### config.mk
export PLATFORM = asap7
export DESIGN_NAME = max_track_8
export DESIGN_NICKNAME = d
export VERILOG_FILES = /design/src/rtl/max_track_8.sv
export SDC_FILE = /design/constraint.sdc
export NUM_CORES = 1
export LEC_CHECK = 0
export ABC_AREA = 1
export ABC_CLOCK_PERIOD_IN_PS = 170
export BUFFER_PORTS_ARGS = -buffer_cell BUFx3_ASAP7_75t_R
export CORE_MARGIN = 1
export CORE_UTILIZATION = 30
export CORNER = BC
export CTS_BUF_LIST = BUFx4_ASAP7_75t_R BUFx8_ASAP7_75t_R BUFx16f_ASAP7_75t_R
export CTS_CLUSTER_DIAMETER = 5
export DETAILED_ROUTE_END_ITERATION = 6
export PLACE_DENSITY_LB_ADDON = 0.25
export SLEW_MARGIN = 20
export SYNTH_ARGS = -nofsm -noshare
export SYNTH_HDL_FRONTEND = slang
export SYNTH_SLANG_ARGS = --single-unit
export TNS_END_PERCENT = 10
### constraint.sdc
# times in ps, capacitances in fF
create_clock -name clk -period 170 [get_ports clk]
set_input_delay 8.5 -clock clk [delete_from_list [all_inputs] [get_ports clk]]
set_output_delay 8.5 -clock clk [all_outputs]
set_load 5 [all_outputs]
### src/rtl/max_track_8.sv
// -----------------------------------------------------------------------------
// max_track_8 -- per-frame maximum tracker with an external comparator.
//
// Accepts a stream of unsigned 8-bit samples grouped into frames (in_last marks
// the final sample). For each frame it reports the maximum value, the index of
// its first occurrence, the number of samples seen (saturating) and an overflow
// flag. The magnitude comparison itself is done outside the block: in_data and
// the stored maximum are presented combinationally on cmp_a/cmp_b and the
// comparator answers on cmp_eq/cmp_gt in the same cycle.
//
// Optional feature: define MAX_TRACK_TIE_COUNT_EN to build the tie counter
// (eq_cnt port). Without it eq_cnt is absent and cmp_eq is ignored.
//
// Ports:
//   clk, rst            clock, synchronous active-high reset
//   in_valid/in_ready   sample handshake; in_data sample, in_last end of frame
//   cmp_a, cmp_b        comparator operands (in_data, stored max)
//   cmp_eq, cmp_gt      comparator results for cmp_a vs cmp_b
//   res_valid/res_ready result handshake
//   max_val, max_idx    frame maximum and index of its first occurrence
//   cnt, ovf            accepted-sample count (saturating), overflow flag
//   eq_cnt              ties with the running maximum (tie counter build only)
// -----------------------------------------------------------------------------
module max_track_8 #(
  parameter int IDX_W = 8
) (
  input  logic             clk,
  input  logic             rst,
  input  logic             in_valid,
  output logic             in_ready,
  input  logic [7:0]       in_data,
  input  logic             in_last,
  output logic [7:0]       cmp_a,
  output logic [7:0]       cmp_b,
  input  logic             cmp_eq,
  input  logic             cmp_gt,
  output logic             res_valid,
  input  logic             res_ready,
  output logic [7:0]       max_val,
  output logic [IDX_W-1:0] max_idx,
  output logic [IDX_W-1:0] cnt,
  output logic             ovf
`ifdef MAX_TRACK_TIE_COUNT_EN
  ,
  output logic [IDX_W-1:0] eq_cnt
`endif
);

  localparam logic [IDX_W-1:0] CNT_MAX = {IDX_W{1'b1}};
  localparam logic [IDX_W-1:0] CNT_ONE = IDX_W'(1);

  typedef enum logic [1:0] {
    FIRST  = 2'd0,
    ACCUM  = 2'd1,
    RESULT = 2'd2
  } state_t;

  state_t state;

  logic             xfer;
  logic             cnt_sat;
  logic [IDX_W-1:0] cnt_nxt;

  assign in_ready = (state != RESULT);
  assign xfer     = in_valid && in_ready;

  // Comparator path is purely combinational; the answer is used in the same cycle.
  assign cmp_a = in_data;
  assign cmp_b = max_val;

  assign cnt_sat = (cnt == CNT_MAX);
  assign cnt_nxt = cnt_sat ? cnt : cnt + CNT_ONE;

`ifndef MAX_TRACK_TIE_COUNT_EN
  logic unused_cmp_eq;
  assign unused_cmp_eq = cmp_eq;
`endif

  always_ff @(posedge clk) begin
    if (rst) begin
      state     <= FIRST;
      res_valid <= 1'b0;
      max_val   <= '0;
      max_idx   <= '0;
      cnt       <= '0;
      ovf       <= 1'b0;
`ifdef MAX_TRACK_TIE_COUNT_EN
      eq_cnt    <= '0;
`endif
    end else begin
      case (state)
        FIRST: begin
          // First sample of a frame is the maximum by definition; no comparison.
          if (xfer) begin
            max_val <= in_data;
            max_idx <= '0;
            cnt     <= CNT_ONE;
            ovf     <= 1'b0;
`ifdef MAX_TRACK_TIE_COUNT_EN
            eq_cnt  <= '0;
`endif
            if (in_last) begin
              state     <= RESULT;
              res_valid <= 1'b1;
            end else begin
              state <= ACCUM;
            end
          end
        end

        ACCUM: begin
          if (xfer) begin
            // Strictly greater only: ties keep the earliest index. The current
            // count is the index of this sample, already clamped by saturation.
            if (cmp_gt) begin
              max_val <= in_data;
              max_idx <= cnt;
            end
            cnt <= cnt_nxt;
            if (cnt_sat) ovf <= 1'b1;
`ifdef MAX_TRACK_TIE_COUNT_EN
            if (cmp_gt)
              eq_cnt <= '0;
            else if (cmp_eq && (eq_cnt != CNT_MAX))
              eq_cnt <= eq_cnt + CNT_ONE;
`endif
            if (in_last) begin
              state     <= RESULT;
              res_valid <= 1'b1;
            end
          end
        end

        RESULT: begin
          // Result registers stay put here and after release, until the next
          // frame's first sample reloads them.
          if (res_ready) begin
            state     <= FIRST;
            res_valid <= 1'b0;
          end
        end

        default: begin
          state     <= FIRST;
          res_valid <= 1'b0;
        end
      endcase
    end
  end

endmodule

## Word level (Yosys, flattened, before mapping)

Cells that the tools add are included.

- Bits in registers: 28
- Bits of input ports: 15
- Output and inout bits: 43
- Logic and storage cells: 55

- $add $sub $neg: 1
- Equality and inequality tests: 13
- Multiplexer cells: 26
- Reduce and logical (&&, ||, !) cells: 9

Operator list:

| operator | number |
|---|---|
| 8-bit 2-to-1 mux | 9 |
| 8-bit case mux with 2 select lines | 3 |
| 2-bit != test (second input constant) | 8 |
| 4-bit AND reduction | 4 |
| 2-bit 2-to-1 mux | 5 |
| 8-bit by 1-bit adder with 8-bit output (second input constant) | 1 |
| 8-bit equality test (second input constant) | 1 |
| 1-bit 2-to-1 mux | 6 |
| 2-bit case mux with 3 select lines | 1 |
| 2-bit by 1-bit != test with 1-bit output (second input constant) | 2 |
| 1-bit case mux with 2 select lines | 2 |
| 3-bit AND reduction | 1 |
| 2-bit by 1-bit equality test with 1-bit output (second input constant) | 1 |
| 2-bit equality test (second input constant) | 1 |
| 2-bit zero test | 1 |
| 2-bit nonzero test | 1 |
| 2-bit OR reduction | 1 |
| 1-bit logical AND | 1 |

## Longest topological paths before layout

Gate-level depths: netlist of run 1.

- Depth after elaboration: 4
- Mapped depth: 8
- Depth with buffers taken out: 7

## Worst setup path before layout of run 1

Ideal clock, no wire load.

- Path kind: flip-flop to flip-flop
- From: register cnt[1]
- To: register cnt[6]
- Setup time: 15.4 ps
- Data arrival time: 153.1 ps
- Required time: 154.6 ps
- Setup slack: 1.5 ps
- Stages on the path, launching flop included: 7
- Buffers on the path: 0
- Period minus slack after synthesis: 168.5 ps
- Cells stage by stage: DFFHQNx1 -> NOR2x2 -> NAND2x2 -> NOR2x2 -> AOI21x1 -> AOI21x1 -> NOR2x1

- Cells in the longest elaborated chain, start to end: 4
- Elaborated cells on any way between the ends: 7
- Those cells by class: 1 x add/sub; 2 x eq/ne; 3 x mux; 1 x reduce/logical

RTL lines:

| item | RTL line | text |
|---|---|---|
| start: declaration | 41 | `output logic [IDX_W-1:0] cnt,` |
| start signal: assignment | 119 | `cnt <= cnt_nxt;` |
| 8-bit by 1-bit adder with 8-bit output | 72 | `assign cnt_nxt = cnt_sat ? cnt : cnt + CNT_ONE;` |
| 8-bit 2-to-1 mux | 72 |  |
| 8-bit 2-to-1 mux | 112 | `if (xfer) begin` |
| 8-bit case mux with 2 select lines | 91 | `case (state)` |

Several ways; a longest one is shown, not always the timed one. The select of a mux whose other input is x is not followed.
A chain may end at the register's enable or synchronous reset.

## Final worst setup path of run 1

- From: register state[1]
- To: output in_ready

- Cells in the longest elaborated chain, start to end: 1

RTL lines:

| item | RTL line | text |
|---|---|---|
| start: declaration | 58 | `state_t state;` |
| start signal: assignment | 81 | `state <= FIRST;` |
| start signal: assignment | 103 | `state <= RESULT;` |
| start signal: assignment | 106 | `state <= ACCUM;` |
| 2-bit != test | 64 | `assign in_ready = (state != RESULT);` |
| end: declaration | 30 | `output logic in_ready,` |

Every way passes these cells.

==> flow_summary.toml, run 1 <==
[status]
status = "finished clean"

[hold_path]
hp-class = "in -> reg"
hold_path_end = "state[0]$_SDFFE_PP0P_"
holdPathStages = 5
hp-start = "in_valid"

[setup_path]
crit_path_start_kind = "flip-flop"
path_cells = "INVx1 -> BUFx3 -> NAND2x1 -> BUFx3"
crit_fanout = 4
regToRegSetupSlack_ps = 8
cp_data_arrival_time_ps = 154
slowest_delay_ps = 51
r2r-start = "cnt[4]$_SDFFE_PP0P_"
cp_common_cell = "BUFx3"
critPathCaptureType = "output pin"
r2r_cells = 6
required_ps = 162
r2r-end = "cnt[3]$_SDFFE_PP0P_"
path_class = "reg -> out"
crit_slowest_cell = "DFFHQNx2"

[cts]
cts_max_path_buffers = 2
clk_latency_ps = 42
numCtsBuffers = 3
h-tree-depth = 1
clk_pin_slew_ps = 23
postCtsSetupRepairBufs = 0
clock_sinks = 28
cts_tree = "built"
cts-root-buf = "BUFx4"

[power]
ir_drop_mv = 4.99
clkPwrFrac_pct = 21.7
p_switching_w = 0.000189
p_seq_share_pct = 46.7
p_int_w = 0.000393
p_leak_nw = 19.3
switching_share_pct = 32.4
powerDensity_nw_per_um2 = 18500
comb_power_share_pct = 31.6

[placement]
hpwl_um = 373
gp_congestion = 0.517
port_buffers = 56

[layout]
postLayoutCoreUtil_pct = 43.4
drive_gt1_share_pct = 52.0
fillers = 410
syn2layout_area_growth_pct = 38.0
diodes = 0
multi_input_area_um2 = 11.4
seqCellArea_um2 = 8.18
final_nets = 285

[timing]
final-setup-viol-count = 0
rsz0062_at_grt = "false"
hold_violations = 0
fin_tns_setup_ps = 0
max_freq_ghz = 6.17
worst_slew_pin_slew_ps = 61.5
finalClockSkew_ps = 2.80
slew_headroom_pct = 80.8
drv_slew = 0
fin_crit_sh_pct = 95.4
layout_min_cycle_time_ps = 162

[die]
die_y_um = 10.7
core_um2 = 72.3
ios = 58
die_w_um = 10.7
die_area_um2 = 115
rows = 31
start_util_pct = 31.5

[global_routing]
grt_pass1_vias = 1760
grt_max_degree = 17
gr-usage-all-layers_pct = 5.29
grt_overflow_total = 0
grt_pass1_wl_um = 767

[drt]
wl_m2_um = 189
dr_wl_m4_um = 32
viasPerCell = 5.36
drtPass1Iterations = 2
drtIter0Drc = 19
drc = 0
wirelength_um = 480
routedWlPerCell_um = 1.45
vias = 1775
m3_length_um = 224
drt.antenna.violating_nets = 0

[synthesis]
ys_types = 21
ys_ff_latch = 28
synth_warnings = 1
avgSynthCellArea_um2 = 0.120
ys_seq_area_share_pct = 35.9
syn_inst = 190
synth_area_leaders = "DFFHQNx1, OA21x2, NAND2x1"
synth_area_um2 = 22.8
synth_top_area_cell = "DFFHQNx1"
synth_top_area_share_pct = 35.9
syn_nets = 205

[run]
cap_violations = 0
-- area by class of cell --
cell class | instances | share of cell area [%]
multi-input combinational | 106 | 36.2
sequential | 28 | 26.0
timing repair buffer | 97 | 26.0
tap | 62 | 5.75
inverter | 34 | 4.83
clock buffer | 3 | 0.974
clock inverter | 1 | 0.232
-- power groups by stage --
stage | logic [W] | clock network (W) | registers, W
2_1_floorplan | 0.000123 | 0 | 0.000280
3_3_place_gp | 0.000171 | 0 | 0.000281
3_5_place_dp | 0.000172 | 0 | 0.000281
4_1_cts | 0.000185 | 0.000130 | 0.000271
5_1_grt | 0.000191 | 0.000136 | 0.000272
6_report | 0.000184 | 0.000126 | 0.000272
-- metrics by stage --
| stage | setup WS [ps] | cells | area (µm²) | hold slack (ps) | power, W |
|---|---|---|---|---|---|
| floorplan | 1.55 | 190 | 22.8 | 3.76 | 0.000403 |
| global placement | 10.6 | 301 | 29.1 | 25.6 | 0.000453 |
| CTS | 3.85 | 331 | 31.4 | 2.20 | 0.000587 |
| finish | 7.84 | 331 | 31.4 | 1.84 | 0.000582 |
| global route | 0.232 | 331 | 31.4 | 2.13 | 0.000598 |
| detailed placement | 9.60 | 301 | 29.1 | 25.7 | 0.000453 |
-- what timing repair did --
item,4_1_cts,5_1_grt
endpoints found under the setup margin,0,1
gates resized for setup,0,1
hold buffers,26,0
hold endpoints to repair,23,0
-- sequential cells by signal, indices dropped and copies added, names as in the netlist --
signal	cells
state	2
cmp_b	8
ovf	1
max_idx	8
res_valid	1
cnt	8
-- per-layer routing --
metal,vias to the layer above,track usage [%],part of all wire (%)
M3,69,10.1,47
M4,43,1.95,6.7
M2,918,11.1,39
M7,-,0,0
M1,745,-,-
M6,0,0,0
M5,0,2.70,7.1
-- cell usage after synthesis (all sizes together) --
library cell	n
AND3	3
NAND2	21
OA21	26
OA211	2
NAND3	2
BUF	22
NOR3	1
DFFHQN	28
NOR2	17
INV	34
AND2	2
AOI21	14
AO21	4
AOI211	5
OR4	1
OAI21	8
-- worst max-delay path, delay by kind of cell, from the launching register on --
kind / cells / cell delay, ps
flops: 1 / 51
buf+inv: 3 / 49
simple gates: 1 / 11
-- how the worst max path moves through the flow --
stage	slack, ps	to	start
2_1_floorplan	2	cnt[6]$_SDFFE_PP0P_	cnt[1]$_SDFFE_PP0P_
3_3_place_gp	11	max_idx[0]$_SDFFE_PP0P_	state[0]$_SDFFE_PP0P_
3_5_place_dp	10	cnt[6]$_SDFFE_PP0P_	cnt[4]$_SDFFE_PP0P_
4_1_cts	4	in_ready	state[1]$_SDFFE_PP0P_
5_1_grt	0.2	cnt[0]$_SDFFE_PP0P_	cnt[4]$_SDFFE_PP0P_
6_report	8	in_ready	state[1]$_SDFFE_PP0P_
-- cells in the final DEF (no fill, tap or decap), types with 5 or more instances in the layout --
cell and instances:
AOI211x1 5, DFFHQNx1 27, NOR2x1 13, INVx1 32, BUFx2 26, OAI21x1 8
OA21x2 26, AOI21x1 14, NAND2x1 19, BUFx3 70
-- cells by family (layout without fill, tap and decap cells) --
family                 Yosys count  count (layout)  synth area share [%]
buffers and inverters           56             135                  14.2
DFF                             28              28                  35.9
and+or+nand+nor                 47              47                  20.6
AOI/OAI and AO/OA               59              59                  29.3
Power figures use the tool's default switching activity.
==> inputs of run 2 (changes only) <==
Settings changed: ABC_CLOCK_PERIOD_IN_PS 170 to 165, PLACE_DENSITY set to 0.62, PLACE_DENSITY_LB_ADDON 0.25 to not set.
Clock period 170 ps to 165 ps, I/O delays scaled along.
==> run 2 against run 1 <==
  * Flip-flop and latch count is the same
  * Largest power group unchanged
  * Critical path depth is the same
  * Worst hold slack gained 2.2 ps
  * Largest cell class unchanged
  * Power grew 1.6%
  * Via count shrank 0.51%
  * Worst setup slack lost 1.4 ps
  * Clock skew shrank 0.30 ps
  * Combinational power grew 3%
==> flow_summary.toml, run 2 (same netlist as run 1, synthesis figures left out) <==
[status]
status = "finished clean"

[power]
p_leak_nw = 19.3
powerDensity_nw_per_um2 = 18800
comb_power_share_pct = 32.2
switching_share_pct = 31.8
p_seq_share_pct = 47.4
ir_drop_mv = 4.54
total_power_w = 0.000591
clkPwrFrac_pct = 20.4
p_int_w = 0.000403
p_switching_w = 0.000188

[layout]
final_cell_mix = "BUFx3, INVx1, DFFHQNx1"
final_nets = 285
layout_commonest_cell = "BUFx3"
drive_gt1_share_pct = 51.9
syn2layout_area_growth_pct = 37.7
diodes = 0

[timing]
hold_violations = 0
rsz0062_at_grt = "false"
finalClockSkew_ps = 2.50
layout_min_cycle_time_ps = 159
max_freq_ghz = 6.31
fin_crit_sh_pct = 96.1
drv_slew = 0
final-setup-viol-count = 0
worst_slew_pin_slew_ps = 92.4
slew_headroom_pct = 71.1
fin_tns_setup_ps = 0

[die]
core_um2 = 72.3
die_w_um = 10.7
ios = 58
start_util_pct = 31.5
rows = 31
die_area_um2 = 115
die_y_um = 10.7

[drt]
wirelength_um = 462
drtIter0Drc = 15
vias = 1766
drtPass1Iterations = 2
m3_length_um = 199
drt.antenna.violating_nets = 0
drc = 0
routedWlPerCell_um = 1.40
wl_m2_um = 194
viasPerCell = 5.35
dr_wl_m4_um = 38

[setup_path]
crit_slowest_cell = "DFFHQNx2"
cp_common_cell = "BUFx3"
critPathCaptureType = "output pin"
crit_fanout = 4
cp_data_arrival_time_ps = 150
required_ps = 157
path_class = "reg -> out"
regToRegSetupSlack_ps = 10
path_cells = "INVx1 -> BUFx3 -> NAND2x1 -> BUFx3"
slowest_delay_ps = 51
crit_path_start_kind = "flip-flop"

[global_routing]
gr-usage-all-layers_pct = 5.26
grt_overflow_total = 0
grt_pass1_vias = 1726
grt_pass1_wl_um = 773
grt_max_degree = 16

[cts]
h-tree-depth = 1
cts_max_path_buffers = 2
cts-root-buf = "BUFx4"
clock_sinks = 28
cts_tree = "built"
clk_latency_ps = 41
numCtsBuffers = 3
clk_pin_slew_ps = 22

[placement]
gp_congestion = 0.530
port_buffers = 56
hpwl_um = 364

[hold_path]
hp-class = "in -> reg"

[run]
cap_violations = 0
==> run 2: changes by cell type in the layout (fill, tap and decap cells not counted) <==
cell | previous run | this run
INVx3 | 1 | 0
BUFx3 | 70 | 71
BUFx2 | 26 | 25
==> run 2: repair_timing <==
action / in CTS / in global routing
setup buffers: 0 / 1
endpoints found under the hold margin: 22 / 0
resized for setup: 0 / 1
hold buffers: 25 / 0
endpoints found under the setup margin: 0 / 8
==> run 2: cell type report <==
type | instances | area [µm²]
Sequential cell | 28 | 8.18
Clock buffer | 3 | 0.306
Tap cell | 62 | 1.81
Multi-Input combinational cell | 106 | 11.4
Fill cell | 409 | 41.0
Timing Repair Buffer | 97 | 8.18
Inverter | 34 | 1.52
==> run 2: layer usage <==
layer	vias to the layer above	global-route usage (%)	share of wire, %
M7	-	0	0
M6	0	0	0
M5	0	2.51	6.1
M4	35	1.95	8.2
M3	86	9.09	43
M2	901	12.3	42
M1	744	-	-
==> run 2: power by group through the flow <==
stage          sequential, W  clock, W  combinational [W]
2_1_floorplan       0.000289         0           0.000127
3_3_place_gp        0.000290         0           0.000176
4_1_cts             0.000280  0.000125           0.000190
5_1_grt             0.000281  0.000130           0.000198
6_report            0.000280  0.000121           0.000190
3_5_place_dp        0.000290         0           0.000176
==> run 2: per-stage QoR <==
stage	cells	area [µm²]	hold WS, ps	util (%)	setup WS (ps)
3_3_place_gp	301	29.1	25.4	40.2	6.01
6_report	330	31.4	4.00	43.4	6.46
5_1_grt	330	31.4	2.89	43.4	2.68
3_5_place_dp	301	29.1	25.4	40.2	4.25
4_1_cts	329	31.2	3.21	43.1	2.21
2_1_floorplan	190	22.8	3.51	-	-2.73
==> run 2: worst max-delay path, delay by kind of cell (launching register included) <==
kind	cells	cell delay (ps)
simple gates	1	10
buf+inv	3	47
flops	1	51
==> run 2: worst paths after layout <==
kind | from | endpoint | cells after the start
worst max-delay path | state[1]$_SDFFE_PP0P_ | in_ready | 4
worst min-delay path | in_data[6] | cmp_b[6]$_SDFFE_PP0P_ | 4
worst max register to register | state[1]$_SDFFE_PP0P_ | max_idx[1]$_SDFFE_PP0P_ | 5
worst min register to register | max_idx[4]$_SDFFE_PP0P_ | max_idx[4]$_SDFFE_PP0P_ | 1
==> inputs of run 3 (changes only) <==
Settings changed: ABC_AREA 1 to not set, CORE_UTILIZATION 30 to 51, CTS_CLUSTER_SIZE set to 12, PLACE_DENSITY 0.62 to 0.9.
==> run 3 against run 2 <==
  * Die area is 38% lower
  * Cell area decreased by 7.4%
  * Clock skew shrank 0.30 ps
  * Global-route usage rose by 2.6 points
  * Via count down 3.1%
  * Routed wire length decreased by 4.8%
  * Critical path type is now reg -> reg
  * Critical endpoint is now cnt[1]$_SDFFE_PP0P_
  * Largest cell class unchanged
==> flow_summary.toml, run 3 <==
[setup_path]
critPathCaptureType = "flip-flop"
path_class = "reg -> reg"
required_ps = 195
regToRegSetupSlack_ps = 5
path_cells = "BUFx3 -> INVx2 -> NAND2x1 -> OR4x1 -> AOI21x1"
crit_slowest_cell = "DFFHQNx1"
slowest_delay_ps = 47
crit_path_start_kind = "flip-flop"
crit_fanout = 11
cp_data_arrival_time_ps = 190

[timing]
hold_violations = 0
slew_headroom_pct = 79.8
final-setup-viol-count = 0
holdWs_ps = 6.99
fin_crit_sh_pct = 97.1
max_freq_ghz = 6.24
finalClockSkew_ps = 2.19
worst_slew_pin_slew_ps = 64.6
drv_slew = 0
layout_min_cycle_time_ps = 160
rsz0062_at_grt = "false"

[drt]
vias = 1712
m3_length_um = 218
drt.antenna.violating_nets = 0
routedWlPerCell_um = 1.49
wirelength_um = 440
viasPerCell = 5.80
wl_m2_um = 144
drtPass1Iterations = 2
dr_wl_m4_um = 55
drc = 0
drtIter0Drc = 32

[global_routing]
grt_max_degree = 19
grt_pass1_vias = 1737
grt_overflow_total = 0
gr-usage-all-layers_pct = 7.84
grt_pass1_wl_um = 714

[layout]
postLayoutCoreUtil_pct = 73.4
diodes = 0
final_nets = 265
layout.cells.non_filler = 295
syn2layout_area_growth_pct = 37.7
drive_gt1_share_pct = 49.8
layout_commonest_cell = "BUFx3"
fin_area_um2 = 29.0
final_cell_mix = "BUFx3, INVx1, DFFHQNx1"

[cts]
clock_sinks = 28
numCtsBuffers = 3
cts-root-buf = "BUFx4"
cts_max_path_buffers = 2
cts_tree = "built"
clk_latency_ps = 41
clk_pin_slew_ps = 22
postCtsSetupRepairBufs = 0
h-tree-depth = 1

[die]
die_y_um = 8.43
core_um2 = 39.6
die_w_um = 8.43
start_util_pct = 53.3
ios = 58
die_area_um2 = 71.0
rows = 23

[placement]
hpwl_um = 321
place_inst = 265
gp_congestion = 0.499
port_buffers = 56
place_area_um2 = 26.6

[synthesis]
avgSynthCellArea_um2 = 0.120
ys_async_sr_fraction_pct = 0
ys_seq_area_share_pct = 38.7
syn_nets = 190
ys_top_cells_by_count = "INVx1, DFFHQNx1, BUFx2, NAND2x1, AOI21x1"
yosysMostFrequentCell = "INVx1"
synth_area_leaders = "DFFHQNx1, NAND2x1, BUFx2"
synth_warnings = 1
synth_top_area_share_pct = 38.7
ys.flop_type = "DFFHQNx1"
ys_ff_latch = 28
synth_area_um2 = 21.1
ys_types = 27
syn_inst = 175
synth_top_area_cell = "DFFHQNx1"

[power]
p_leak_nw = 19.0
powerDensity_nw_per_um2 = 19800
ir_drop_mv = 7.99

[status]
status = "finished clean"

[hold_path]
hp-class = "in -> reg"

[run]
cap_violations = 0
run 3: cell count changes after synthesis, moves of 3 or more:
| cell | delta |
|---|---|
| AND3x1 | -3 |
| AOI211x1 | -3 |
| BUFx2 | +6 |
| INVx1 | -3 |
| NOR2x1 | -11 |
| NOR2x2 | -4 |
| OA211x2 | +7 |
| OA21x2 | -22 |
| OAI21x1 | -6 |
| OR2x2 | +4 |
| OR3x1 | +12 |
| OR4x1 | +4 |
run 3: stage by stage:
stage	TNS [ps]	worst slack [ps]	total power [W]
floorplan	-1.99	-1.81	0.000386
global placement	0	7.26	0.000421
detailed placement	0	6.71	0.000423
CTS	0	5.08	0.000576
global route	0	0.0907	0.000588
finish	0	4.74	0.000576
run 3: final timing paths:
check                                      startpoint                      end  cells past startpoint
worst max-delay path            state[0]$_SDFFE_PP0P_      cnt[1]$_SDFFE_PP0P_                      5
worst min-delay path                           cmp_gt  max_idx[6]$_SDFFE_PP0P_                      5
worst max register to register  state[0]$_SDFFE_PP0P_      cnt[1]$_SDFFE_PP0P_                      5
worst min register to register       ovf$_SDFFE_PP0P_         ovf$_SDFFE_PP0P_                      1
run 3: timing repair:
item | in CTS | in global routing
hold buffers | 26 | 0
endpoints found under the setup margin | 0 | 1
endpoints found under the hold margin | 21 | 0
resized for setup | 0 | 1
run 3: per-layer routing:
layer | share of wire, % | track usage (%) | up-vias
M4 | 13 | 3.00 | 28
M3 | 50 | 17.3 | 112
M6 | 0 | 0 | 0
M1 | - | - | 702
M7 | 0 | 0 | -
M2 | 33 | 15.2 | 870
M5 | 4.8 | 2.52 | 0
run 3: logic make-up after synthesis:
| family | count (synthesis) | synth area share (%) |
|---|---|---|
| buffers and inverters | 56 | 15.7 |
| flip-flops | 28 | 38.7 |
| AND/OR/NAND/NOR | 52 | 23.6 |
| AO/OA/AOI/OAI | 39 | 22.0 |
run 3: critical path, delay by kind of cell (launching register included):
family / cells / cell delay [ps]
simple gates: 2 / 58
buf+inv: 2 / 33
flops: 1 / 47
compound gates: 1 / 9
run 3: where the power goes:
group / total, W / internal, W / switching [W]
registers: 0.000273 / 0.000266 / 0.00000697
logic: 0.000155 / 0.0000676 / 0.0000872
clock network: 0.000149 / 0.0000713 / 0.0000774
total: 0.000576 / 0.000405 / 0.000172
run 3: layout make-up:
| cell class | count | area, µm² |
|---|---|---|
| Inverter | 30 | 1.34 |
| Multi-Input combinational cell | 91 | 9.61 |
| Timing Repair Buffer | 96 | 8.08 |
| Tap cell | 46 | 1.34 |
| Fill cell | 196 | 10.5 |
| Clock buffer | 4 | 0.481 |
| Sequential cell | 28 | 8.18 |
